===== src/rtl/pcecd_pkg.sv =====
// Shared types and constants for the PCE CD SCSI target: bus phases, bus bit masks,
// SCSI status codes and the CDB length decode.
package pcecd_pkg;

  typedef enum logic [2:0] {
    BUS_FREE,
    COMMAND,
    DATA_IN,
    STATUS,
    MESSAGE_IN
  } phase_t;

  localparam logic [7:0] BSY_MASK = 8'h80;
  localparam logic [7:0] REQ_MASK = 8'h40;
  localparam logic [7:0] MSG_MASK = 8'h20;
  localparam logic [7:0] CD_MASK  = 8'h10;
  localparam logic [7:0] IO_MASK  = 8'h08;

  localparam logic [7:0] STS_GOOD            = 8'h00;
  localparam logic [7:0] STS_CHECK_CONDITION = 8'h02;

  // The opcode group in bits [7:5] fixes the CDB length; reserved groups fall back to 6.
  function automatic logic [3:0] cdb_len(input logic [7:0] opcode);
    case (opcode[7:5])
      3'd0:       cdb_len = 4'd6;
      3'd1, 3'd2: cdb_len = 4'd10;
      3'd5:       cdb_len = 4'd12;
      default:    cdb_len = 4'd6;
    endcase
  endfunction

endpackage


===== src/rtl/pcecd_cmd_buf.sv =====
// Command descriptor capture: stores up to CMD_MAX bytes, decodes the CDB length from byte 0
// and holds cmd_valid until the drive controller takes the command.
module pcecd_cmd_buf
  import pcecd_pkg::*;
#(
  parameter int CMD_MAX = 12
) (
  input  logic                 clk,
  input  logic                 reset,
  input  logic                 clr,
  input  logic                 wr_en,
  input  logic [7:0]           wr_data,
  input  logic                 set_valid,
  input  logic                 cmd_ready,
  output logic                 have_byte,
  output logic                 full,
  output logic                 cmd_done,
  output logic                 cmd_valid,
  output logic [3:0]           cmd_len,
  output logic [CMD_MAX*8-1:0] cmd_bytes
);

  localparam int POS_W = $clog2(CMD_MAX + 1);

  logic [POS_W-1:0] pos;

  always_ff @(posedge clk) begin
    if (reset || clr) begin
      pos       <= '0;
      cmd_bytes <= '0;
      cmd_valid <= 1'b0;
      cmd_done  <= 1'b0;
    end else begin
      // ACKs beyond the buffer depth are dropped rather than wrapping over byte 0
      if (wr_en && (pos < POS_W'(CMD_MAX))) begin
        cmd_bytes[int'(pos)*8 +: 8] <= wr_data;
        pos                         <= pos + POS_W'(1);
      end
      if (set_valid) begin
        cmd_valid <= 1'b1;
        cmd_done  <= 1'b1;
      end else if (cmd_valid && cmd_ready) begin
        cmd_valid <= 1'b0;
      end
    end
  end

  assign have_byte = (pos != '0);
  assign cmd_len   = have_byte ? cdb_len(cmd_bytes[7:0]) : 4'd0;
  assign full      = (int'(pos) >= int'(cmd_len)) || (int'(pos) == CMD_MAX);

endmodule


===== src/rtl/pcecd_scsi_target.sv =====
// PCE CD SCSI target phase sequencer (COMMAND / DATA_IN / STATUS / MESSAGE_IN).
// Optional interrupt pulses are built when PCECD_TARGET_IRQ_EN is defined.
module pcecd_scsi_target
  import pcecd_pkg::*;
#(
  parameter int CMD_MAX = 12,
  parameter int CNT_W   = 16
) (
  input  logic                 clk,
  input  logic                 reset,
  input  logic                 scsi_sel,
  input  logic                 scsi_ack,
  input  logic                 scsi_rst,
  input  logic [7:0]           db_in,
  output logic                 bsy,
  output logic                 req,
  output logic                 msg,
  output logic                 cd,
  output logic                 io,
  output logic [7:0]           db_out,
  output logic                 cmd_valid,
  input  logic                 cmd_ready,
  output logic [3:0]           cmd_len,
  output logic [CMD_MAX*8-1:0] cmd_bytes,
  input  logic                 din_valid,
  input  logic [7:0]           din_data,
  input  logic                 din_last,
  output logic                 din_ready,
  input  logic                 sts_valid,
  input  logic [7:0]           sts_byte,
  input  logic [7:0]           msg_byte,
  output logic                 sts_ready,
  output logic [CNT_W-1:0]     xfer_count,
  output logic                 irq_xfer_ready,
  output logic                 irq_xfer_done
);

  phase_t     state;
  logic       last_q;
  logic [7:0] msg_q;
  logic       have_byte, full, cmd_done;
  logic       cap, set_valid, msg_release, buf_clr;

  assign cap         = (state == COMMAND) && req && scsi_ack;
  assign set_valid   = (state == COMMAND) && !req && !scsi_ack && have_byte && !cmd_done && full;
  assign msg_release = (state == MESSAGE_IN) && !req && !scsi_ack;
  assign buf_clr     = scsi_rst || msg_release;

  pcecd_cmd_buf #(.CMD_MAX(CMD_MAX)) u_cmd_buf (
    .clk       (clk),
    .reset     (reset),
    .clr       (buf_clr),
    .wr_en     (cap),
    .wr_data   (db_in),
    .set_valid (set_valid),
    .cmd_ready (cmd_ready),
    .have_byte (have_byte),
    .full      (full),
    .cmd_done  (cmd_done),
    .cmd_valid (cmd_valid),
    .cmd_len   (cmd_len),
    .cmd_bytes (cmd_bytes)
  );

`ifdef PCECD_TARGET_IRQ_EN
  logic stall_seen;
`endif

  always_ff @(posedge clk) begin
    if (reset || scsi_rst) begin
      state      <= BUS_FREE;
      {bsy, req, msg, cd, io} <= 5'b0;
      db_out     <= 8'h00;
      din_ready  <= 1'b0;
      sts_ready  <= 1'b0;
      xfer_count <= '0;
      last_q     <= 1'b0;
      msg_q      <= 8'h00;
`ifdef PCECD_TARGET_IRQ_EN
      irq_xfer_ready <= 1'b0;
      irq_xfer_done  <= 1'b0;
      stall_seen     <= 1'b0;
`endif
    end else begin
      din_ready <= 1'b0;
      sts_ready <= 1'b0;
`ifdef PCECD_TARGET_IRQ_EN
      irq_xfer_ready <= 1'b0;
      irq_xfer_done  <= 1'b0;
`endif
      case (state)
        BUS_FREE: begin
          if (scsi_sel) begin
            state <= COMMAND;
            bsy   <= 1'b1;
            cd    <= 1'b1;
            req   <= 1'b1;
          end
        end
        COMMAND: begin
          if (req && scsi_ack) begin
            req <= 1'b0;
          end else if (!req && !scsi_ack && have_byte && !cmd_done) begin
            if (!full) req <= 1'b1;
          end else if (!req && cmd_done && !cmd_valid) begin
            // Data takes priority over a status-only completion
            if (din_valid) begin
              state <= DATA_IN;
              io    <= 1'b1;
              cd    <= 1'b0;
            end else if (sts_valid) begin
              state     <= STATUS;
              sts_ready <= 1'b1;
              msg_q     <= msg_byte;
              db_out    <= sts_byte;
              cd        <= 1'b1;
              io        <= 1'b1;
              req       <= 1'b1;
            end
          end
        end
        DATA_IN: begin
          if (req && scsi_ack) begin
            req        <= 1'b0;
            xfer_count <= xfer_count + CNT_W'(1);
          end else if (!req && !scsi_ack) begin
            if (din_valid && !last_q) begin
              db_out    <= din_data;
              din_ready <= 1'b1;
              req       <= 1'b1;
              last_q    <= din_last;
`ifdef PCECD_TARGET_IRQ_EN
              stall_seen <= 1'b0;
`endif
            end else if (sts_valid) begin
              state     <= STATUS;
              sts_ready <= 1'b1;
              msg_q     <= msg_byte;
              db_out    <= sts_byte;
              cd        <= 1'b1;
              req       <= 1'b1;
`ifdef PCECD_TARGET_IRQ_EN
              irq_xfer_done <= 1'b1;
`endif
            end
`ifdef PCECD_TARGET_IRQ_EN
            else if (!last_q && !stall_seen) begin
              irq_xfer_ready <= 1'b1;
              stall_seen     <= 1'b1;
            end
`endif
          end
        end
        STATUS: begin
          if (req && scsi_ack) begin
            req <= 1'b0;
          end else if (!req && !scsi_ack) begin
            state  <= MESSAGE_IN;
            db_out <= msg_q;
            msg    <= 1'b1;
            req    <= 1'b1;
          end
        end
        MESSAGE_IN: begin
          if (req && scsi_ack) begin
            req <= 1'b0;
          end else if (!req && !scsi_ack) begin
            state      <= BUS_FREE;
            {bsy, req, msg, cd, io} <= 5'b0;
            db_out     <= 8'h00;
            xfer_count <= '0;
            last_q     <= 1'b0;
`ifdef PCECD_TARGET_IRQ_EN
            stall_seen <= 1'b0;
`endif
          end
        end
        default: state <= BUS_FREE;
      endcase
    end
  end

`ifndef PCECD_TARGET_IRQ_EN
  assign irq_xfer_ready = 1'b0;
  assign irq_xfer_done  = 1'b0;
`endif

endmodule

===== config.mk =====
export PLATFORM = ihp-sg13g2
export DESIGN_NAME = pcecd_scsi_target
export DESIGN_NICKNAME = d
export VERILOG_FILES = /design/src/rtl/pcecd_pkg.sv /design/src/rtl/pcecd_cmd_buf.sv /design/src/rtl/pcecd_scsi_target.sv
export SDC_FILE = /design/constraint.sdc
export NUM_CORES = 1
export LEC_CHECK = 0
export ABC_CLOCK_PERIOD_IN_PS = 1450
export BUFFER_PORTS_ARGS = -buffer_cell sg13g2_buf_2
export CAP_MARGIN = 20
export CORE_UTILIZATION = 55
export CTS_CLUSTER_DIAMETER = 30
export DETAILED_ROUTE_END_ITERATION = 16
export PLACE_DENSITY = 0.78
export SLEW_MARGIN = 5
export SYNTH_ARGS = -nofsm -noshare
export SYNTH_HDL_FRONTEND = slang
export SYNTH_SLANG_ARGS = --single-unit

===== constraint.sdc =====
create_clock -name clk -period 1.45 [get_ports clk]
set_input_delay 0.145 -clock clk [delete_from_list [all_inputs] [get_ports clk]]
set_output_delay 0.145 -clock clk [all_outputs]
set_load 0.005 [all_outputs]

# == Word level (Yosys, flattened, before mapping) ==
# Index checks and enable logic that the tools add are counted.
# totals
register_bits,145
word_cells,197
output_inout_bits,134
# classes
n_reduce_logical,50
n_shift,2
magnitude_cmp,2
add_sub_neg,3
n_mux,93
bitwise_logic,2
n_eq_ne,29
# ops
operator,count
$mux 8,20
$bwmux 96,1
$shift 8x33->96 const A,1
$shiftx 8x33->96,1
$mux 16,3
$mux 1,43
$mux 3,13
$neg 7->33,1
$pmux 16 s2,1
$pmux 8 s4,1
$ne 2x2->1 const B,12
$reduce_and 11->1,2
$logic_and 1x1->1,18
$add 16x1->16 const B,1
$pmux 8 s2,1
$reduce_and 8->1,2
$pmux 3 s5,1
$reduce_bool 2->1,6
$reduce_bool 4->1,3
$pmux 1 s2,5
$reduce_and 10->1,1
$eq 3x2->1 const B,3
$ne 3x3->1 const B,3
$pmux 4 s2,1
other kinds (25),37

# == Longest topological paths before layout ==
# Gate-level depths: netlist of the first run.
# depth
word_depth,10
mapped_depth,9

# == Cells and area by module ==
# Synthesis of the first run repeated with hierarchy kept, for this count alone.
# unflattened
cells_unflattened,793
hier_area_um2,13611.5
# modules_own_cells
module,cells_each,instances,area_each_um2
pcecd_cmd_buf,480,1,8714.5
pcecd_scsi_target,313,1,4897.0

# == Least setup slack after synthesis of the first run ==
# OpenSTA, ideal clock, no wires.
# synth_path
path_kind,reg-to-reg
startpoint,register req
endpoint,register u_cmd_buf.cmd_bytes[24]
required_ns,1.333
arrival_ns,1.131
period_less_slack_ns,1.249
path_slack_ns,0.201
path_stages_with_launch,10
n_path_buf,4
path_cell_list,dfrbpq_1 buf_8 and2_1 buf_2 and4_1 buf_2 nand3_1 buf_2 mux2_1 and2_1
# synth_between
elab_chain_len,5
elab_cells_between_ends,8
# synth_rtl
item,line_no,rtl
from (decl),pcecd_scsi_target.sv:16,"output logic req,"
from (signal assigned),pcecd_scsi_target.sv:72,"{bsy, req, msg, cd, io} <= 5'b0;"
from (signal assigned),pcecd_scsi_target.sv:97,req <= 1'b1;
from (signal assigned),pcecd_scsi_target.sv:102,req <= 1'b0;
$logic_not 1->1,pcecd_scsi_target.sv:46,assign msg_release = (state == MESSAGE_IN) && !req && !scsi_ack;
$logic_and 1x1->1 (2 in a row),pcecd_scsi_target.sv:46,
$logic_or 1x1->1,pcecd_scsi_target.sv:47,assign buf_clr = scsi_rst || msg_release;
$logic_or 1x1->1,pcecd_cmd_buf.sv:28,if (reset || clr) begin
"to (signal, indexed assignment)",pcecd_cmd_buf.sv:36,cmd_bytes[int'(pos)*8 +: 8] <= wr_data;
to (decl),pcecd_cmd_buf.sv:20,output logic [CMD_MAX*8-1:0] cmd_bytes
# Parallel ways exist; a longest one is shown, timed or not.
# A chain may end at the register's enable or synchronous reset.

# == Final worst setup path of the first run ==
# layout_path
startpoint,register u_cmd_buf.pos[0]
endpoint,output port cmd_len[3]
# layout_between
elab_chain_len,2
# layout_rtl
item,line_no,rtl
from (decl),pcecd_cmd_buf.sv:25,logic [POS_W-1:0] pos;
from (signal assigned),pcecd_cmd_buf.sv:37,pos <= pos + POS_W'(1);
$reduce_bool 4->1,pcecd_cmd_buf.sv:48,assign have_byte = (pos != '0);
$mux 4,pcecd_cmd_buf.sv:49,assign cmd_len = have_byte ? cdb_len(cmd_bytes[7:0]) : 4'd0;
to (decl),pcecd_scsi_target.sv:23,"output logic [3:0] cmd_len,"
# No other way between the ends.

==> metrics.md, run 1 <==
| Metric | Value |
|---|---|
| Starting density of the core | `55.7%` |
| Status | `finished, violations left` |
| Total gr overflow | `0` |
| Critical path buffers and inverters | `2` |
| Via density | `5.46` |
| 1st-iter DRT viols | `585` |
| Slowest stage delay, CP | `0.28 ns` |
| Placer Congestion | `0.534` |
| Hold path depth | `3` |
| Startpoint Class | `register` |
| Antenna fix cells | `0` |
| CTS tree | `built` |
| Global-route wire length before repair | `46.9 mm` |
| Clock Latency Late Sink | `0.38 ns` |
| DRT Wirelength | `30.5 mm` |
| Overall routing resource usage | `11.1%` |
| R2R Setup Slk | `0.10 ns` |
| WP data required | `1.31 ns` |
| Unique masters post-synth | `37` |
| DRC Markers | `0` |
| CP Cell Sequence | `nor4_2 -> buf_1 -> a21oi_1 -> buf_2` |
| Pins over their fanout limit | `1` |
| Dominant cells by area after synthesis | `dfrbpq_1 53%, nand2_1 6.1%, a21oi_1 5.8%` |
| Pre-antenna DRT Iters | `5` |
| Synth top area share | `52.6%` |
| Clock transition at path regs | `0.02 ns` |
| Root buf cell | `buf_8` |
| Cell Rows | `41` |
| Min cycle time layout | `1.40 ns` |
| Clk buf depth | `3` |
| Power per cell area | `579 mW/mm2` |
| Crit. Startpoint | `u_cmd_buf.pos[0]` |
| Crit path depth | `4` |
| Boundary Pins | `175` |
| Vias in the first global route | `6815` |
| Non-Filler Instances | `1232` |
| Worst vdd ir | `7740 uV` |
| Die Wd | `192 um` |
| Gate power share | `2.8%` |
| Total clock sinks | `145` |
| Sequential share of power | `51.9%` |
| Area growth from synthesis to layout | `33.8%` |
| Crit Path Max Fanout | `8` |
| Worst-margin pin slew | `0.389 ns` |
| Synthesized area | `0.0135 mm2` |
| Leak | `0.513 uW` |
| Die H | `192 um` |
| Crit-path leading delay family | `buffers and inverters` |
| CP endpoint | `cmd_len[3]` |
| Initial antenna violation count | `0` |
| Clock power share | `45.3%` |
| FF+latch count, synth | `145` |
| WL/cell | `24.7 um` |
| Failing checks | `max-fanout violations` |
| Hold Crit Class | `primary input to register` |
| RR Endpoint | `u_cmd_buf.cmd_bytes[20]` |
| Worst flop-to-flop path startpoint | `state[2]` |
| Headroom to the max-slew limit | `84.5%` |
| Net switching power | `1640 uW` |
| FF-to-FF path depth | `7` |
| Largest net degree at the start of global routing | `17` |
| Worst Skew | `0.0167 ns` |
| Total Nets Final | `1260` |
| Maximum clock rate | `713 MHz` |
| Cell count after synthesis | `810` |
| Fin util | `74.5%` |
| Detail Placement HPWL | `23.7 mm` |
| Core ar. | `0.0243 mm2` |
| Post-Syn Area per Cell | `16.7 um2` |
| N_taps | `0` |
| Register area share after synthesis | `52.6%` |
| YS warnings | `1` |
| Die area | `0.0368 mm2` |
| Area leader, netlist | `dfrbpq_1` |
| CTS HTree Levels | `5` |
| Final hold vios | `0` |
| Placed cells | `1151` |
| Inserted Clock Buffers | `49` |
| Share of layout cells above drive strength 1 | `21.5%` |
| Crit path capture type | `output port` |
| Setup Crit Path Kind | `register to output port` |
| Slew Limit Fails | `0` |
| Switching share of power | `15.7%` |
| Crit path arrival time | `1.26 ns` |
| P_int | `8830 uW` |
| Number of buffers added on ports | `171` |
| Main synth FF type | `dfrbpq_1` |
| CP max-delay cell | `nor4_2` |
| Period utilization | `96.8%` |
| TNS Setup | `0 ns` |
| Final setup viols | `0` |
| Via count | `6726` |
| Routed Antenna Nets | `0` |
| Max_cap viols | `0` |
[worst reg2reg max path: cells and delay by family, from the launching register on]
kind | cells | stage delay (ns)
DFF | 1 | 0.23
buffers and inverters | 4 | 0.58
and+or+nand+nor | 2 | 0.34
AOI/OAI and AO/OA | 1 | 0.07
[layout by cell type, fill, tap and decap left out, drive strengths merged]
master / Yosys / final
a221oi: 11 / 11
nand2: 114 / 114
dlygate4sd3: 0 / 12
nor4: 10 / 10
tiehi: 1 / 145
and4: 2 / 2
or3: 7 / 7
and3: 4 / 4
nor3: 14 / 14
nand3b: 4 / 4
nand4: 14 / 14
a21o: 11 / 11
or2: 6 / 6
dfrbpq: 145 / 145
inv: 35 / 50
mux2: 42 / 42
nand3: 40 / 40
buf: 73 / 322
xnor2: 12 / 12
a22oi: 13 / 13
nand2b: 33 / 33
nor2b: 19 / 19
o21ai: 14 / 14
or4: 2 / 2
xor2: 1 / 1
a21oi: 89 / 89
nor2: 55 / 55
tielo: 1 / 3
and2: 38 / 38
[kinds of logic after synthesis]
family                 Yosys count  synth area share (%)
XOR/XNOR                        13                  1.40
multiplexers                    42                  5.64
AND/OR/NAND/NOR                362                  23.4
flip-flops                     145                  52.6
AO/OA/AOI/OAI                  138                  10.3
buffers and inverters          108                  6.67
other                            2                 0.107
[metrics by stage]
stage,area [um2],hold slack [ns],setup slack (ns),power [uW]
2_1_floorplan,14600,0.251,0.201,5640
3_3_place_gp,16200,0.280,0.0830,5730
3_5_place_dp,16200,0.289,0.0710,5730
4_1_cts,18000,0.00842,0.00788,10500
5_1_grt,18100,0.0168,-0.0181,10700
6_report,18100,0.0260,0.0468,10500
[how the worst min path moves through the flow]
stage / from / end
floorplan: msg_byte[0] / msg_q[0]
global placement: io / io
detailed placement: io / io
CTS: db_in[6] / u_cmd_buf.cmd_bytes[70]
global route: sts_byte[3] / db_out[3]
finish: db_in[2] / u_cmd_buf.cmd_bytes[90]
[power by group through the flow]
stage / Sequential (uW) / Combinational (uW) / Clock, uW
after floorplan: 5470 / 162 / 0
after global placement: 5480 / 253 / 0
after detailed placement: 5480 / 255 / 0
after CTS: 5430 / 275 / 4770
after global routing: 5430 / 322 / 4960
final: 5430 / 289 / 4750
[what timing repair did]
item	CTS	global route
setup buffers	0	5
endpoints found under the hold margin	12	1
hold buffers	11	1
endpoints found under the setup margin	0	71
resized for setup	0	14
[synth_stat cells (all sizes together) (4+ instances only)]
| master | instances |
|---|---|
| or2 | 6 |
| nor2b | 19 |
| a21o | 11 |
| inv | 35 |
| nor4 | 10 |
| nand4 | 14 |
| nor2 | 55 |
| xnor2 | 12 |
| nand2 | 114 |
| a21oi | 89 |
| dfrbpq | 145 |
| and3 | 4 |
| nor3 | 14 |
| or3 | 7 |
| nand2b | 33 |
| a22oi | 13 |
| buf | 73 |
| o21ai | 14 |
| and2 | 38 |
| mux2 | 42 |
| nand3b | 4 |
| a221oi | 11 |
| nand3 | 40 |
[layout make-up]
cell class / count / area (um2)
clock buffer: 49 / 1500
clock inverter: 15 / 81.6
fill: 1060 / 6170
inverter: 35 / 191
multi-input combinational: 555 / 5520
sequential: 145 / 7110
tie: 148 / 1070
timing repair buffer: 285 / 2600
[state kept, by name (all words and copies together), names as in the netlist, 3 cells and up]
name and count:
u_cmd_buf.cmd_bytes 96, db_out 8, u_cmd_buf.pos 4, msg_q 8
xfer_count 16, state 3
[metal layers]
| metal | vias to the layer above | share of wire [%] | global-route usage, % | wire [um] |
|---|---|---|---|---|
| Metal3 | 174 | 43 | 17.1 | 13200 |
| Metal2 | 3023 | 53 | 28.2 | 16200 |
| Metal4 | 2 | 3.6 | 0.109 | 1100 |
| Metal5 | - | 0.026 | 0 | 8 |
| Metal1 | 3527 | - | - | - |
No activity file was read; power rests on OpenSTA's default activity.
==> inputs of run 2 (changes only) <==
--- a/config.mk
+++ b/config.mk
@@ -15,4 +15,5 @@
 export SLEW_MARGIN = 5
 export SYNTH_ARGS = -nofsm -noshare
 export SYNTH_HDL_FRONTEND = slang
+export SYNTH_HIERARCHICAL = 1
 export SYNTH_SLANG_ARGS = --single-unit
==> metrics.md, run 2 <==
| Metric | Value |
|---|---|
| FF+latch count, synth | `145` |
| Global-route wire length before repair | `46.7 mm` |
| Worst setup margin | `0.0376 ns` |
| CTS tree | `built` |
| Worst Skew | `0.00633 ns` |
| Failing checks | `max-fanout violations` |
| Commonest non-fill, non-tap cell in the layout | `buf_2` |
| Starting density of the core | `56.0%` |
| Total Nets Final | `1249` |
| Maximum clock rate | `708 MHz` |
| Core ar. | `0.0243 mm2` |
| Antenna fix cells | `0` |
| Largest net degree at the start of global routing | `17` |
| Clk buf depth | `3` |
| Status | `finished, violations left` |
| Main synth FF type | `dfrbpq_1` |
| Clock transition at path regs | `0.03 ns` |
| Worst vdd ir | `19000 uV` |
| Number of buffers added on ports | `171` |
| Power per cell area | `575 mW/mm2` |
| Root buf cell | `buf_8` |
| Vias in the first global route | `6934` |
| Synthesized area | `0.0136 mm2` |
| YS warnings | `4` |
| Most common cell in the synthesized netlist | `dfrbpq_1` |
| Worst flop-to-flop path startpoint | `u_cmd_buf/pos[2]` |
| Crit path capture type | `register` |
| Total clock sinks | `145` |
| Placed Area | `0.0165 mm2` |
| Pins over their fanout limit | `1` |
| CP max-delay cell | `dfrbpq_1` |
| DRT Wirelength | `30.7 mm` |
| GR peak layer | `Metal2` |
| Finished Cell Area | `0.0183 mm2` |
| Crit path arrival time | `1.67 ns` |
| Final setup viols | `0` |
| Synth top cells by count | `145 x dfrbpq_1, 103 x nand2_1, 98 x a21oi_1` |
| Post-place setup slack | `-0.00219 ns` |
| Boundary Pins | `175` |
| Startpoint Class | `register` |
| Area leader, netlist | `dfrbpq_1` |
| Metal2 usage | `28.9%` |
| Largest register FFs | `96` |
| Dominant cells by area after synthesis | `dfrbpq_1 52%, a21oi_1 6.5%, mux2_1 6.3%` |
| Initial antenna violation count | `0` |
| WP data required | `1.70 ns` |
| Crit-path leading delay family | `simple AND/OR/NAND/NOR gates` |
| Largest registers | `u_cmd_buf/cmd_bytes x96, xfer_count x16` |
| Synth top area share | `52.2%` |
| TNS Setup | `0 ns` |
| Final hold vios | `0` |
| 1st-iter DRT viols | `456` |
| Overall routing resource usage | `11.0%` |
| Share of layout cells above drive strength 1 | `23.8%` |
| Highest-count cells in the layout ignoring fill and taps | `194 x buf_2, 145 x tiehi, 142 x dfrbpq_1, 102 x nand2_1, 97 x a21oi_1` |
| N_taps | `0` |
| Die H | `192 um` |
| Cell count after synthesis | `793` |
| Max_cap viols | `0` |
| Clock Latency Late Sink | `0.37 ns` |
| Placer Congestion | `0.516` |
| CTS HTree Levels | `5` |
| Cell Rows | `41` |
| Detail Placement HPWL | `23.7 mm` |
| R2R Setup Slk | `0.04 ns` |
| Min cycle time layout | `1.41 ns` |
| Metal4 WL | `874 um` |
| Grt Metal3 use | `16.3%` |
| Slew Limit Fails | `0` |
| Wl on Metal2 | `16.9 mm` |
| WL/cell | `25.1 um` |
| Post-Syn Area per Cell | `17.2 um2` |
| FF-to-FF path depth | `9` |
| Via density | `5.53` |
| Period utilization | `97.4%` |
| RR Endpoint | `req` |
| Register area share after synthesis | `52.2%` |
| Largest Register | `u_cmd_buf/cmd_bytes` |
| Pre-antenna DRT Iters | `4` |
| Critical path buffers and inverters | `2` |
| Crit path depth | `9` |
| Crit Path Max Fanout | `6` |
| Crit. Startpoint | `u_cmd_buf/pos[2]` |
| Hold Crit Class | `primary input to register` |
| CP Cell Sequence | `buf_1 -> nor3_1 -> nor3_1 -> nor3_2 -> nand4_1 -> a221oi_1 -> buf_1 -> o21ai_1 -> and3_1` |
| Routed Antenna Nets | `0` |
| Worst-margin pin slew | `0.281 ns` |
| CP endpoint | `req` |
| Die Wd | `192 um` |
| Via count | `6758` |
| Leak | `0.501 uW` |
| Area growth from synthesis to layout | `34.4%` |
| WL Metal3 | `12.9 mm` |
| Headroom to the max-slew limit | `88.8%` |
| Die area | `0.0370 mm2` |
| Unique masters post-synth | `37` |
| Inserted Clock Buffers | `49` |
| Slowest stage delay, CP | `0.21 ns` |
| Total gr overflow | `0` |
| Tot Pwr | `10500 uW` |
| DRC Markers | `0` |
| Setup Crit Path Kind | `register to register` |
| Routing usage on Metal4 | `0.193%` |
[run 2: timing repair]
action                                  4_1_cts  5_1_grt
pin swaps                                     1        7
gates resized for setup                       2       18
endpoints found under the setup margin        3      106
setup buffers                                 1        2
hold endpoints to repair                      5        0
hold buffers                                  5        0
[run 2: metrics by stage]
step | util, % | hold WS (ns) | cells
2_1_floorplan | - | 0.259 | 937
3_3_place_gp | 67.9 | 0.279 | 1149
3_5_place_dp | 67.9 | 0.286 | 1149
4_1_cts | 74.8 | 0.00295 | 1219
5_1_grt | 75.2 | 0.00973 | 1221
6_report | 75.2 | 0.0135 | 1221
[run 2: worst min-delay path by stage]
stage	startpoint	end	slack, ns	cells past startpoint
after floorplan	din_last	last_q	0.26	2
after global placement	u_cmd_buf/cmd_bytes[79]	u_cmd_buf/cmd_bytes[79]	0.28	2
after detailed placement	u_cmd_buf/cmd_bytes[93]	u_cmd_buf/cmd_bytes[93]	0.29	2
after CTS	cmd_ready	u_cmd_buf/cmd_valid	0.003	4
after global routing	cmd_ready	u_cmd_buf/cmd_valid	0.01	4
final	cmd_ready	u_cmd_buf/cmd_valid	0.01	4
[run 2: report_power, final]
part,switching (uW),internal [uW],total (uW)
sequential,6.08,5430,5440
clock,1440,3300,4740
combinational,216,133,349
[run 2: worst register-to-register path, stage delays in order (launching register included)]
cell and delay (ns):
dfrbpq_1 0.21, buf_1 0.13, nor3_1 0.18, nor3_1 0.10, nor3_2 0.11, nand4_1 0.12, a221oi_1 0.18, buf_1 0.11
o21ai_1 0.06, and3_1 0.09
[run 2: per-layer routing]
layer / share of wire (%) / up-vias
Metal5: 0.039 / -
Metal4: 2.8 / 5
Metal3: 42 / 165
Metal2: 55 / 3063
Metal1: - / 3525
[run 2: cell type report]
type	count	area, um2
Tie cell	148	1070
Inverter	19	103
Clock buffer	49	1500
Timing Repair Buffer	285	2740
Clock inverter	15	81.6
Multi-Input combinational cell	560	5680
Sequential cell	145	7110
Fill cell	1084	6030
[run 2: logic make-up after synthesis]
logic type | Yosys count | share of synthesized area (%)
buffers and inverters | 84 | 6.21
AND/OR/NAND/NOR | 351 | 23.1
multiplexers | 47 | 6.27
other | 4 | 0.213
AO/OA/AOI/OAI | 154 | 11.2
XOR/XNOR | 8 | 0.853
flip-flops | 145 | 52.2
==> inputs of run 3 (changes only) <==
--- a/config.mk
+++ b/config.mk
@@ -5,6 +5,7 @@
 export SDC_FILE = /design/constraint.sdc
 export NUM_CORES = 1
 export LEC_CHECK = 0
+export ABC_AREA = 1
 export ABC_CLOCK_PERIOD_IN_PS = 1450
 export BUFFER_PORTS_ARGS = -buffer_cell sg13g2_buf_2
 export CAP_MARGIN = 20
@@ -17,3 +18,4 @@
 export SYNTH_HDL_FRONTEND = slang
 export SYNTH_HIERARCHICAL = 1
 export SYNTH_SLANG_ARGS = --single-unit
+export TNS_END_PERCENT = 100
==> metrics.md, run 3 <==
| Metric | Value |
|---|---|
| Pins over their fanout limit | `1` |
| YS warnings | `4` |
| Routed Antenna Nets | `0` |
| CP dominant cell by count | `a21oi_1` |
| Total gr overflow | `0` |
| Worst hold start | `msg_byte[4]` |
| Worst flop-to-flop path startpoint | `req` |
| Die area | `0.0367 mm2` |
| Headroom to the max-slew limit | `87.5%` |
| Synthesized area | `0.0135 mm2` |
| Worst vdd ir | `51900 uV` |
| Synth top cells by count | `145 x dfrbpq_1, 127 x nor2_1, 114 x a21oi_1, 114 x nand2_1, 83 x inv_1` |
| Worst Skew | `0.00526 ns` |
| Cell count after synthesis | `879` |
| Most common cell in the synthesized netlist | `dfrbpq_1` |
| Maximum clock rate | `710 MHz` |
| Multi-input gate area | `0.00515 mm2` |
| Via count | `7069` |
| Number of buffers added on ports | `171` |
| Pre-antenna DRT Iters | `5` |
| Die H | `192 um` |
| Setup Crit Path Kind | `register to register` |
| Largest register FFs | `96` |
| Final setup viols | `0` |
| Largest registers | `u_cmd_buf/cmd_bytes x96, xfer_count x16` |
| Min cycle time layout | `1.41 ns` |
| RR Endpoint | `db_out[6]` |
| FF-to-FF path depth | `10` |
| Starting density of the core | `55.8%` |
| Area growth from synthesis to layout | `35.5%` |
| 1st-iter DRT viols | `347` |
| Boundary Pins | `175` |
| Placer Congestion | `0.545` |
| Highest-count cells in the layout ignoring fill and taps | `197 x buf_2, 145 x tiehi, 141 x dfrbpq_1, 120 x nor2_1, 113 x a21oi_1` |
| CTS HTree Levels | `5` |
| N_taps | `0` |
| Unique masters post-synth | `34` |
| Crit path arrival time | `1.65 ns` |
| Total Nets Final | `1353` |
| Failing checks | `max-fanout violations` |
| Root buf cell | `buf_8` |
| WL/cell | `23.1 um` |
| Worst-margin pin slew | `0.314 ns` |
| Total clock sinks | `145` |
| Leak | `0.491 uW` |
| Placed Area | `0.0162 mm2` |
| Status | `finished, violations left` |
| Finished Cell Area | `0.0183 mm2` |
| Synth top area share | `52.7%` |
| Via density | `5.34` |
| Die Wd | `192 um` |
| Overall routing resource usage | `11.1%` |
| Max_cap viols | `0` |
| Hold path depth | `3` |
| R2R Setup Slk | `0.04 ns` |
| Core ar. | `0.0242 mm2` |
| Share of layout cells above drive strength 1 | `25.2%` |
| RSZ-0062 raised after global routing | `yes` |
| Initial antenna violation count | `0` |
| DRC Markers | `0` |
| Global-route wire length before repair | `46.9 mm` |
| Tot Pwr | `10600 uW` |
| Slowest stage delay, CP | `0.19 ns` |
| Crit Path Max Fanout | `5` |
| Largest net degree at the start of global routing | `17` |
| Area leader, netlist | `dfrbpq_1` |
| CTS tree | `built` |
| Post-Syn Area per Cell | `15.3 um2` |
| Detail Placement HPWL | `23.5 mm` |
| Clock transition at path regs | `0.02 ns` |
| CP max-delay cell | `dfrbpq_2` |
| WHS | `0.0106 ns` |
| Inserted Clock Buffers | `49` |
| Largest Register | `u_cmd_buf/cmd_bytes` |
| Commonest non-fill, non-tap cell in the layout | `buf_2` |
| Clk buf depth | `3` |
| Period utilization | `97.2%` |
| Antenna fix cells | `0` |
| Power per cell area | `582 mW/mm2` |
| Final hold vios | `0` |
| Seq. cell area | `0.00711 mm2` |
| Clock Latency Late Sink | `0.37 ns` |
| FF+latch count, synth | `145` |
| Sink of the worst hold path | `msg_q[4]` |
| DRT Wirelength | `30.6 mm` |
| Crit path capture type | `register` |
| Dominant cells by area after synthesis | `dfrbpq_1 53%, a21oi_1 7.7%, nor2_1 6.8%` |
| Vias in the first global route | `7160` |
| Startpoint Class | `register` |
| Main synth FF type | `dfrbpq_1` |
| Slew Limit Fails | `0` |
| Hold Crit Class | `primary input to register` |
| WP data required | `1.69 ns` |
| Register area share after synthesis | `52.7%` |
| CP Cell Sequence | `buf_8 -> nor3_1 -> nor2_1 -> a21oi_1 -> inv_1 -> nor4_2 -> buf_2 -> buf_1 -> o21ai_1 -> a21oi_1` |
| Fill count | `1114` |
| Cell Rows | `41` |
[run 3: worst max-delay path: cells and delay by family, from the launching register on]
family,cells,cell delay (ns)
flip-flops,1,0.19
buffers and inverters,4,0.41
AND/OR/NAND/NOR,3,0.46
AO/OA/AOI/OAI,3,0.23
[run 3: final cells by class]
| cell class | instances | share of cell area, % |
|---|---|---|
| clock inverter | 15 | 0.447 |
| tie | 148 | 5.88 |
| multi-input combinational | 581 | 28.2 |
| clock buffer | 49 | 8.23 |
| sequential | 145 | 38.9 |
| inverter | 92 | 2.96 |
| timing repair buffer | 295 | 15.4 |
[run 3: how the worst max path moves through the flow]
stage | startpoint | cells after the start | to | slack, ns
4_1_cts | state[2] | 10 | xfer_count[14] | 0.01
2_1_floorplan | state[0] | 11 | u_cmd_buf/cmd_bytes[83] | 0.01
3_3_place_gp | state[2] | 10 | u_cmd_buf/cmd_bytes[76] | -0.0006
6_report | req | 10 | db_out[6] | 0.04
5_1_grt | state[2] | 10 | xfer_count[15] | -0.08
3_5_place_dp | state[0] | 10 | xfer_count[15] | 0.007
[run 3: cells by family (layout without fill, tap and decap cells)]
family / after synthesis / count (layout) / share of synthesized area [%]
XOR/XNOR: 1 / 1 / 0.108
other: 4 / 148 / 0.215
buffers and inverters: 149 / 451 / 9.54
flip-flops: 145 / 145 / 52.7
AO/OA/AOI/OAI: 193 / 193 / 13.5
AND/OR/NAND/NOR: 387 / 387 / 24.0
[run 3: power by group]
part,switching (uW),internal [uW]
sequential,16.6,5460
combinational,276,164
clock,1420,3300
total,1720,8920
[run 3: repair_timing]
action,in CTS,in global routing
pin swaps,3,17
hold buffers,9,0
resized for setup,3,41
hold endpoints to repair,9,0
setup buffers,4,17
endpoints found under the setup margin,7,119
[run 3: per-stage QoR]
| stage | cells | utilization (%) | TNS (ns) | worst slack (ns) |
|---|---|---|---|---|
| after floorplan | 1023 | - | 0 | 0.0142 |
| after global placement | 1232 | 67.2 | -0.000579 | -0.000579 |
| after detailed placement | 1232 | 67.2 | 0 | 0.00741 |
| after CTS | 1309 | 74.5 | 0 | 0.0130 |
| after global routing | 1325 | 75.6 | -0.462 | -0.0803 |
| final | 1325 | 75.6 | 0 | 0.0408 |
[run 3: metal layers]
metal	GRT usage [%]	vias up	wire length [um]
Metal2	27.5	3216	16300
Metal5	0	-	0
Metal1	-	3706	-
Metal4	0.487	0	1080
Metal3	17.4	147	13300
